[src/rtl/ex_mult_div_unit.sv]
// Iterative 32-bit multiply/divide unit with HI/LO registers for the EX stage.
// Define MULT_DIV_FAST_MUL_EN to replace the shift-add multiply with a single-cycle product.
module ex_mult_div_unit #(
   parameter int unsigned WIDTH     = 32,
   parameter int unsigned CNT_WIDTH = 6
) (
   input  logic             i_clk,
   input  logic             i_rst_n,
   input  logic             i_start,
   input  logic [2:0]       i_op,
   input  logic [WIDTH-1:0] i_operand_a,
   input  logic [WIDTH-1:0] i_operand_b,
   input  logic             i_flush,
   input  logic             i_mf_req,
   output logic [WIDTH-1:0] o_hi,
   output logic [WIDTH-1:0] o_lo,
   output logic             o_busy,
   output logic             o_done,
   output logic             o_stall_req
);

   localparam logic [2:0] OpMult  = 3'd0;
   localparam logic [2:0] OpMultu = 3'd1;
   localparam logic [2:0] OpDiv   = 3'd2;
   localparam logic [2:0] OpDivu  = 3'd3;
   localparam logic [2:0] OpMthi  = 3'd4;
   localparam logic [2:0] OpMtlo  = 3'd5;

   typedef enum logic [1:0] {StIdle, StMul, StDiv, StFix} state_t;

   state_t                 r_state;
   logic [CNT_WIDTH-1:0]   r_cnt;
   logic [2*WIDTH-1:0]     r_acc;
   logic [WIDTH-1:0]       r_mcand;
   logic                   r_neg_q;
   logic                   r_neg_r;
   logic                   r_is_div;
   logic                   r_div0;
   logic [WIDTH-1:0]       r_hi;
   logic [WIDTH-1:0]       r_lo;
   logic                   r_done;

   logic                   w_signed;
   logic                   w_a_neg;
   logic                   w_b_neg;
   logic [WIDTH-1:0]       w_mag_a;
   logic [WIDTH-1:0]       w_mag_b;
   logic [WIDTH:0]         w_sum;
   logic [WIDTH:0]         w_rem_sh;
   logic [WIDTH:0]         w_diff;
   logic                   w_q_bit;
   logic [WIDTH-1:0]       w_rem_nx;
   logic [2*WIDTH-1:0]     w_prod;
   logic [WIDTH-1:0]       w_quo;
   logic [WIDTH-1:0]       w_rem;
   logic                   w_last;

   always_comb begin
      w_signed = (i_op == OpMult) || (i_op == OpDiv);
      w_a_neg  = w_signed & i_operand_a[WIDTH-1];
      w_b_neg  = w_signed & i_operand_b[WIDTH-1];
      w_mag_a  = w_a_neg ? -i_operand_a : i_operand_a;
      w_mag_b  = w_b_neg ? -i_operand_b : i_operand_b;
      // Multiply: {hi,lo} holds partial product above the unconsumed multiplier bits.
      w_sum    = {1'b0, r_acc[2*WIDTH-1:WIDTH]} + (r_acc[0] ? {1'b0, r_mcand} : '0);
      // Divide: {rem,dividend} shifts left; quotient bits fill in from the bottom.
      w_rem_sh = {r_acc[2*WIDTH-1:WIDTH], r_acc[WIDTH-1]};
      w_diff   = w_rem_sh - {1'b0, r_mcand};
      w_q_bit  = ~w_diff[WIDTH];
      w_rem_nx = w_q_bit ? w_diff[WIDTH-1:0] : w_rem_sh[WIDTH-1:0];
      w_prod   = r_neg_q ? -r_acc : r_acc;
      w_quo    = r_neg_q ? -r_acc[WIDTH-1:0] : r_acc[WIDTH-1:0];
      w_rem    = r_neg_r ? -r_acc[2*WIDTH-1:WIDTH] : r_acc[2*WIDTH-1:WIDTH];
      w_last   = (r_cnt == CNT_WIDTH'(WIDTH - 1));
   end

`ifdef MULT_DIV_FAST_MUL_EN
   logic [2*WIDTH-1:0] w_fast_prod;
   assign w_fast_prod = {{WIDTH{1'b0}}, w_mag_a} * {{WIDTH{1'b0}}, w_mag_b};
`endif

   always_ff @(posedge i_clk or negedge i_rst_n) begin
      if (!i_rst_n) begin
         r_state  <= StIdle;
         r_cnt    <= '0;
         r_acc    <= '0;
         r_mcand  <= '0;
         r_neg_q  <= 1'b0;
         r_neg_r  <= 1'b0;
         r_is_div <= 1'b0;
         r_div0   <= 1'b0;
         r_hi     <= '0;
         r_lo     <= '0;
         r_done   <= 1'b0;
      end else begin
         r_done <= 1'b0;
         case (r_state)
            StIdle: begin
               if (i_start && !i_flush) begin
                  case (i_op)
                     OpMult, OpMultu: begin
                        r_neg_q  <= w_a_neg ^ w_b_neg;
                        r_is_div <= 1'b0;
                        r_div0   <= 1'b0;
                        r_cnt    <= '0;
`ifdef MULT_DIV_FAST_MUL_EN
                        r_acc    <= w_fast_prod;
                        r_state  <= StFix;
`else
                        r_acc    <= {{WIDTH{1'b0}}, w_mag_b};
                        r_mcand  <= w_mag_a;
                        r_state  <= StMul;
`endif
                     end
                     OpDiv, OpDivu: begin
                        r_neg_q  <= w_a_neg ^ w_b_neg;
                        r_neg_r  <= w_a_neg;
                        r_is_div <= 1'b1;
                        r_cnt    <= '0;
                        r_mcand  <= w_mag_b;
                        if (i_operand_b == '0) begin
                           // Raw dividend parked in the low half so FIX can copy it to HI.
                           r_div0  <= 1'b1;
                           r_acc   <= {{WIDTH{1'b0}}, i_operand_a};
                           r_state <= StFix;
                        end else begin
                           r_div0  <= 1'b0;
                           r_acc   <= {{WIDTH{1'b0}}, w_mag_a};
                           r_state <= StDiv;
                        end
                     end
                     OpMthi:  r_hi <= i_operand_a;
                     OpMtlo:  r_lo <= i_operand_a;
                     default: ;
                  endcase
               end
            end
            StMul: begin
               if (i_flush) begin
                  r_state <= StIdle;
               end else begin
                  r_acc <= {w_sum, r_acc[WIDTH-1:1]};
                  if (w_last) r_state <= StFix;
                  else        r_cnt   <= r_cnt + CNT_WIDTH'(1);
               end
            end
            StDiv: begin
               if (i_flush) begin
                  r_state <= StIdle;
               end else begin
                  r_acc <= {w_rem_nx, r_acc[WIDTH-2:0], w_q_bit};
                  if (w_last) r_state <= StFix;
                  else        r_cnt   <= r_cnt + CNT_WIDTH'(1);
               end
            end
            StFix: begin
               r_state <= StIdle;
               if (!i_flush) begin
                  r_done <= 1'b1;
                  if (!r_is_div) begin
                     {r_hi, r_lo} <= w_prod;
                  end else if (r_div0) begin
                     r_lo <= '1;
                     r_hi <= r_acc[WIDTH-1:0];
                  end else begin
                     r_lo <= w_quo;
                     r_hi <= w_rem;
                  end
               end
            end
            default: r_state <= StIdle;
         endcase
      end
   end

   assign o_hi        = r_hi;
   assign o_lo        = r_lo;
   assign o_busy      = (r_state != StIdle);
   assign o_done      = r_done;
   assign o_stall_req = o_busy & (i_start | i_mf_req);

endmodule

[config.mk]
export PLATFORM = ihp-sg13g2
export DESIGN_NAME = ex_mult_div_unit
export DESIGN_NICKNAME = d
export VERILOG_FILES = /design/src/rtl/ex_mult_div_unit.sv
export SDC_FILE = /design/constraint.sdc
export NUM_CORES = 1
export LEC_CHECK = 0
export BUFFER_PORTS_ARGS = -buffer_cell sg13g2_buf_2
export CORE_ASPECT_RATIO = 0.8
export CORE_MARGIN = 35
export CORE_UTILIZATION = 50
export CTS_CLUSTER_DIAMETER = 60
export DETAILED_ROUTE_END_ITERATION = 7
export PLACE_DENSITY = 0.64
export SLEW_MARGIN = 25
export SYNTH_ARGS = -nofsm -noshare
export SYNTH_HDL_FRONTEND = slang
export SYNTH_SLANG_ARGS = --single-unit
export TNS_END_PERCENT = 5
[constraint.sdc]
create_clock -name i_clk -period 7.7 [get_ports i_clk]
set_input_delay 0.77 -clock i_clk [delete_from_list [all_inputs] [get_ports i_clk]]
set_output_delay 0.77 -clock i_clk [all_outputs]
set_load 0.02 [all_outputs]
==> metrics.txt <==
# TYPE chip_impl_metric gauge
chip_impl_info{name="setup.worst_path.start_class",value="register"} 1
chip_impl_info{name="worstSetupPathType",value="register to register"} 1
chip_impl_info{name="setup_repair_after_global_routing_missed_its_margin",value="no"} 1
chip_impl_info{name="worst_path_most_repeated_cell",value="nor4_1"} 1
chip_impl_metric{name="synth_net_count",unit=""} 2702
chip_impl_metric{name="finalHoldViolations",unit=""} 0
chip_impl_metric{name="drt-total-wl",unit="um"} 92900
chip_impl_metric{name="grt_pass1_wl",unit="um"} 136000
chip_impl_metric{name="detailedRoute.firstPassIterationCount",unit=""} 5
chip_impl_metric{name="final.setup.tns",unit="ns"} 0
chip_impl_metric{name="clk-insertion-delay-late",unit="ns"} 0.30
chip_impl_metric{name="track_usage",unit="%"} 11.1
chip_impl_info{name="run_status",value="complete, but fails checks"} 1
chip_impl_metric{name="place.gp.congestion",unit=""} 0.539
chip_impl_metric{name="worstPathArrival",unit="ns"} 3.89
chip_impl_metric{name="syn_inst",unit=""} 2630
chip_impl_metric{name="nFillCells",unit=""} 3738
chip_impl_metric{name="cts.repair.resized",unit=""} 0
chip_impl_metric{name="post-layout-total-power",unit="mW"} 6.05
chip_impl_metric{name="powerDensity",unit="mW/mm2"} 176
chip_impl_metric{name="number_of_max_fanout_violations_in_the_final_report",unit=""} 1
chip_impl_metric{name="routed_wire_length_per_instance",unit="um"} 34.0
chip_impl_metric{name="timing.final.max_slew_violations",unit=""} 0
chip_impl_metric{name="fmax",unit="GHz"} 0.268
chip_impl_metric{name="dp_hpwl",unit="um"} 76000
chip_impl_metric{name="critPathMaxFanout",unit=""} 8
chip_impl_metric{name="cts_inserted_buffers",unit=""} 49
chip_impl_metric{name="pin_count",unit=""} 139
chip_impl_info{name="critical_path.cell_chain",value="buf_1, buf_1, buf_1, nand2_1, a21o_1, nor4_1, nor4_1, o21ai_1, a221oi_1, a22oi_1, nor3_1, a221oi_1, nor4_1, nor4_1, nand3_1, xnor2_1, a221oi_1, a21oi_1"} 1
chip_impl_metric{name="p_leak",unit="nW"} 1950
chip_impl_metric{name="fin_crit",unit="ns"} 3.74
chip_impl_metric{name="power.ir.vdd_worst",unit="mV"} 4.86
chip_impl_metric{name="n_tap_cell",unit=""} 0
chip_impl_metric{name="seq_area_frac_synth",unit="%"} 26.5
chip_impl_metric{name="synth_seq_cells",unit=""} 173
chip_impl_metric{name="relSlewSlack",unit="%"} 75.3
chip_impl_metric{name="initial_cell_density_of_the_core",unit="%"} 50.8
chip_impl_metric{name="fp-row-count",unit=""} 59
chip_impl_metric{name="critPathRequiredTime",unit="ns"} 7.86
chip_impl_info{name="timing.critical_path.to_type",value="register"} 1
chip_impl_metric{name="finalCritPeriodShare",unit="%"} 48.5
chip_impl_metric{name="finalClockSkew",unit="ns"} 0.00882
chip_impl_metric{name="first_global_vias",unit=""} 18400
chip_impl_metric{name="drt_iter0_drc",unit=""} 1412
chip_impl_metric{name="netlist-cell-type-count",unit=""} 36
chip_impl_metric{name="die_w",unit="um"} 353
chip_impl_metric{name="synthToLayoutAreaGrowth",unit="%"} 7.40
chip_impl_metric{name="syn_area_per_cell",unit="um2"} 12.2
chip_impl_metric{name="fraction_of_final_layout_cells_with_drive_strength_greater_than_1",unit="%"} 7.87
chip_impl_metric{name="die_height",unit="um"} 296
chip_impl_metric{name="cts_htree_levels",unit=""} 5
chip_impl_metric{name="largest_net_degree_at_the_start_of_global_routing",unit=""} 17
chip_impl_metric{name="max-cap-violations",unit=""} 0
chip_impl_metric{name="numClockSinks",unit=""} 173
chip_impl_metric{name="synth.cell_area",unit="mm2"} 0.0320
chip_impl_metric{name="synth-warning-count",unit=""} 1
chip_impl_metric{name="cts_hold_repair.buffers",unit=""} 0
chip_impl_info{name="clock_tree_root",value="buf_16"} 1
chip_impl_info{name="tritoncts",value="built"} 1
chip_impl_info{name="min_path_type",value="register to register"} 1
chip_impl_metric{name="nNetsFinal",unit=""} 2792
chip_impl_metric{name="die_area",unit="mm2"} 0.105
chip_impl_metric{name="post-cts-setup-buffer-count",unit=""} 0
chip_impl_metric{name="cts.path.max_buffers",unit=""} 3
chip_impl_metric{name="critical-path-max-stage-delay",unit="ns"} 0.41
chip_impl_metric{name="drt.antenna.violating_nets",unit=""} 0
chip_impl_metric{name="post-route-drc-count",unit=""} 0
chip_impl_info{name="synth-main-ff-cell",value="dfrbpq_1"} 1
chip_impl_metric{name="core_area",unit="mm2"} 0.0631
chip_impl_metric{name="grt_overflow_total",unit=""} 0
chip_impl_metric{name="routed_via_density",unit=""} 6.97
chip_impl_metric{name="antenna_found_initial",unit=""} 0
chip_impl_metric{name="routed-via-count",unit=""} 19000
chip_impl_metric{name="num_antenna_cells",unit=""} 0
chip_impl_metric{name="setup_violations",unit=""} 0
chip_impl_info{name="most_common_cell_after_layout_fill_and_taps_aside",value="o21ai_1"} 1
chip_impl_info{name="leading_cell_types_in_the_layout_fill_and_taps_excluded",value="323 x o21ai_1, 321 x nand2_1, 260 x buf_1"} 1
chip_impl_info{name="slowest_stage",value="a221oi_1"} 1
chip_impl_metric{name="portBuffers",unit=""} 138
chip_impl_metric{name="hold_slack",unit="ns"} 0.274
chip_impl_metric{name="clkSlewWorstSetupHoldPaths",unit="ns"} 0.02
chip_impl_metric{name="timing_worst_slew_pin_value",unit="ns"} 0.620
chip_impl_info{name="violations",value="max-fanout violations"} 1
cell type report:
class,instances,area [um2],area share [%]
multi-input cells,1991,19900,57.8
flip-flops and latches,173,8480,24.7
repair buffers,398,3140,9.13
clock buffers,49,2220,6.47
inverters,107,591,1.72
clock inverters,13,70.8,0.206
power breakdown:
group / total (mW) / switching, mW / internal (mW)
combinational: 2.67 / 1.67 / 1.00
clock: 1.32 / 0.391 / 0.927
sequential: 2.06 / 0.332 / 1.73
total: 6.05 / 2.39 / 3.66
state kept, by name, summed over array words and instances, names as in the netlist, 2 cells and up:
register and cells:
r_state 2, r_acc 64, o_lo 32, o_hi 32, r_mcand 32, r_cnt 6
path summary, 6_finish.rpt:
check | slack [ns] | to | start | depth (start not counted)
hold reg to reg | 0.27 | r_cnt[5] | r_cnt[5] | 1
setup / recovery | 3.96 | r_acc[57] | r_acc[0] | 18
hold / removal | 0.27 | r_cnt[5] | r_cnt[5] | 1
min in group asynchronous | 0.74 | o_lo[28] | i_rst_n | 1
setup reg to reg | 3.96 | r_acc[57] | r_acc[0] | 18
max in group asynchronous | 5.81 | r_mcand[7] | i_rst_n | 6
kinds of logic (layout without fill, tap and decap cells):
| logic type | after synthesis | after routing | synth area share [%] |
|---|---|---|---|
| AND/OR/NAND/NOR | 973 | 973 | 25.8 |
| AO/OA/AOI/OAI | 747 | 747 | 23.8 |
| buffers and inverters | 466 | 567 | 11.4 |
| flip-flops | 173 | 173 | 26.5 |
| multiplexers | 15 | 15 | 0.850 |
| XOR/XNOR | 256 | 256 | 11.6 |
per-stage QoR:
step                      worst slack [ns]  cells  utilization [%]  cell area (um2)
after floorplan                       4.46   2630                -            32000
after global routing                  3.67   2731             54.5            34400
after global placement                3.93   2669             50.9            32100
after detailed placement              3.86   2669             50.9            32100
after CTS                             4.02   2731             54.5            34400
final                                 3.96   2731             54.5            34400
cell usage after synthesis, types with 11 or more instances:
master | n | area [um2]
inv_1 | 102 | 555
or2_1 | 35 | 318
nand2b_1 | 50 | 454
nor2b_1 | 21 | 191
a22oi_1 | 82 | 890
dfrbpq_1 | 173 | 8480
nor2_1 | 250 | 1810
buf_2 | 48 | 435
buf_4 | 33 | 479
nor3_1 | 83 | 753
and2_1 | 31 | 281
nand3_1 | 56 | 508
a221oi_1 | 87 | 1260
xnor2_1 | 204 | 2960
nor4_1 | 33 | 359
nand3b_1 | 12 | 152
mux2_1 | 15 | 272
nand2_1 | 321 | 2330
or3_1 | 20 | 254
o21ai_1 | 323 | 2930
nand4_1 | 17 | 185
or4_1 | 11 | 160
xor2_1 | 52 | 755
a21o_1 | 57 | 724
buf_1 | 270 | 1960
a21oi_1 | 196 | 1780
worst max-delay path: cells and delay by family (launching register included):
kind,cells,cell delay [ns]
xor+xnor,1,0.12
simple gates,7,1.31
compound gates,7,1.28
buf+inv,3,0.67
flops,1,0.21
metal layers:
metal   up-vias  routed length [um]  track usage (%)
Metal1     9201                   -                -
Metal2     8921               40900             24.2
Metal3      882               46300             20.2
Metal4       27                5440            0.370
Metal5        -                 179                0
(Power assumes the default switching activity.)
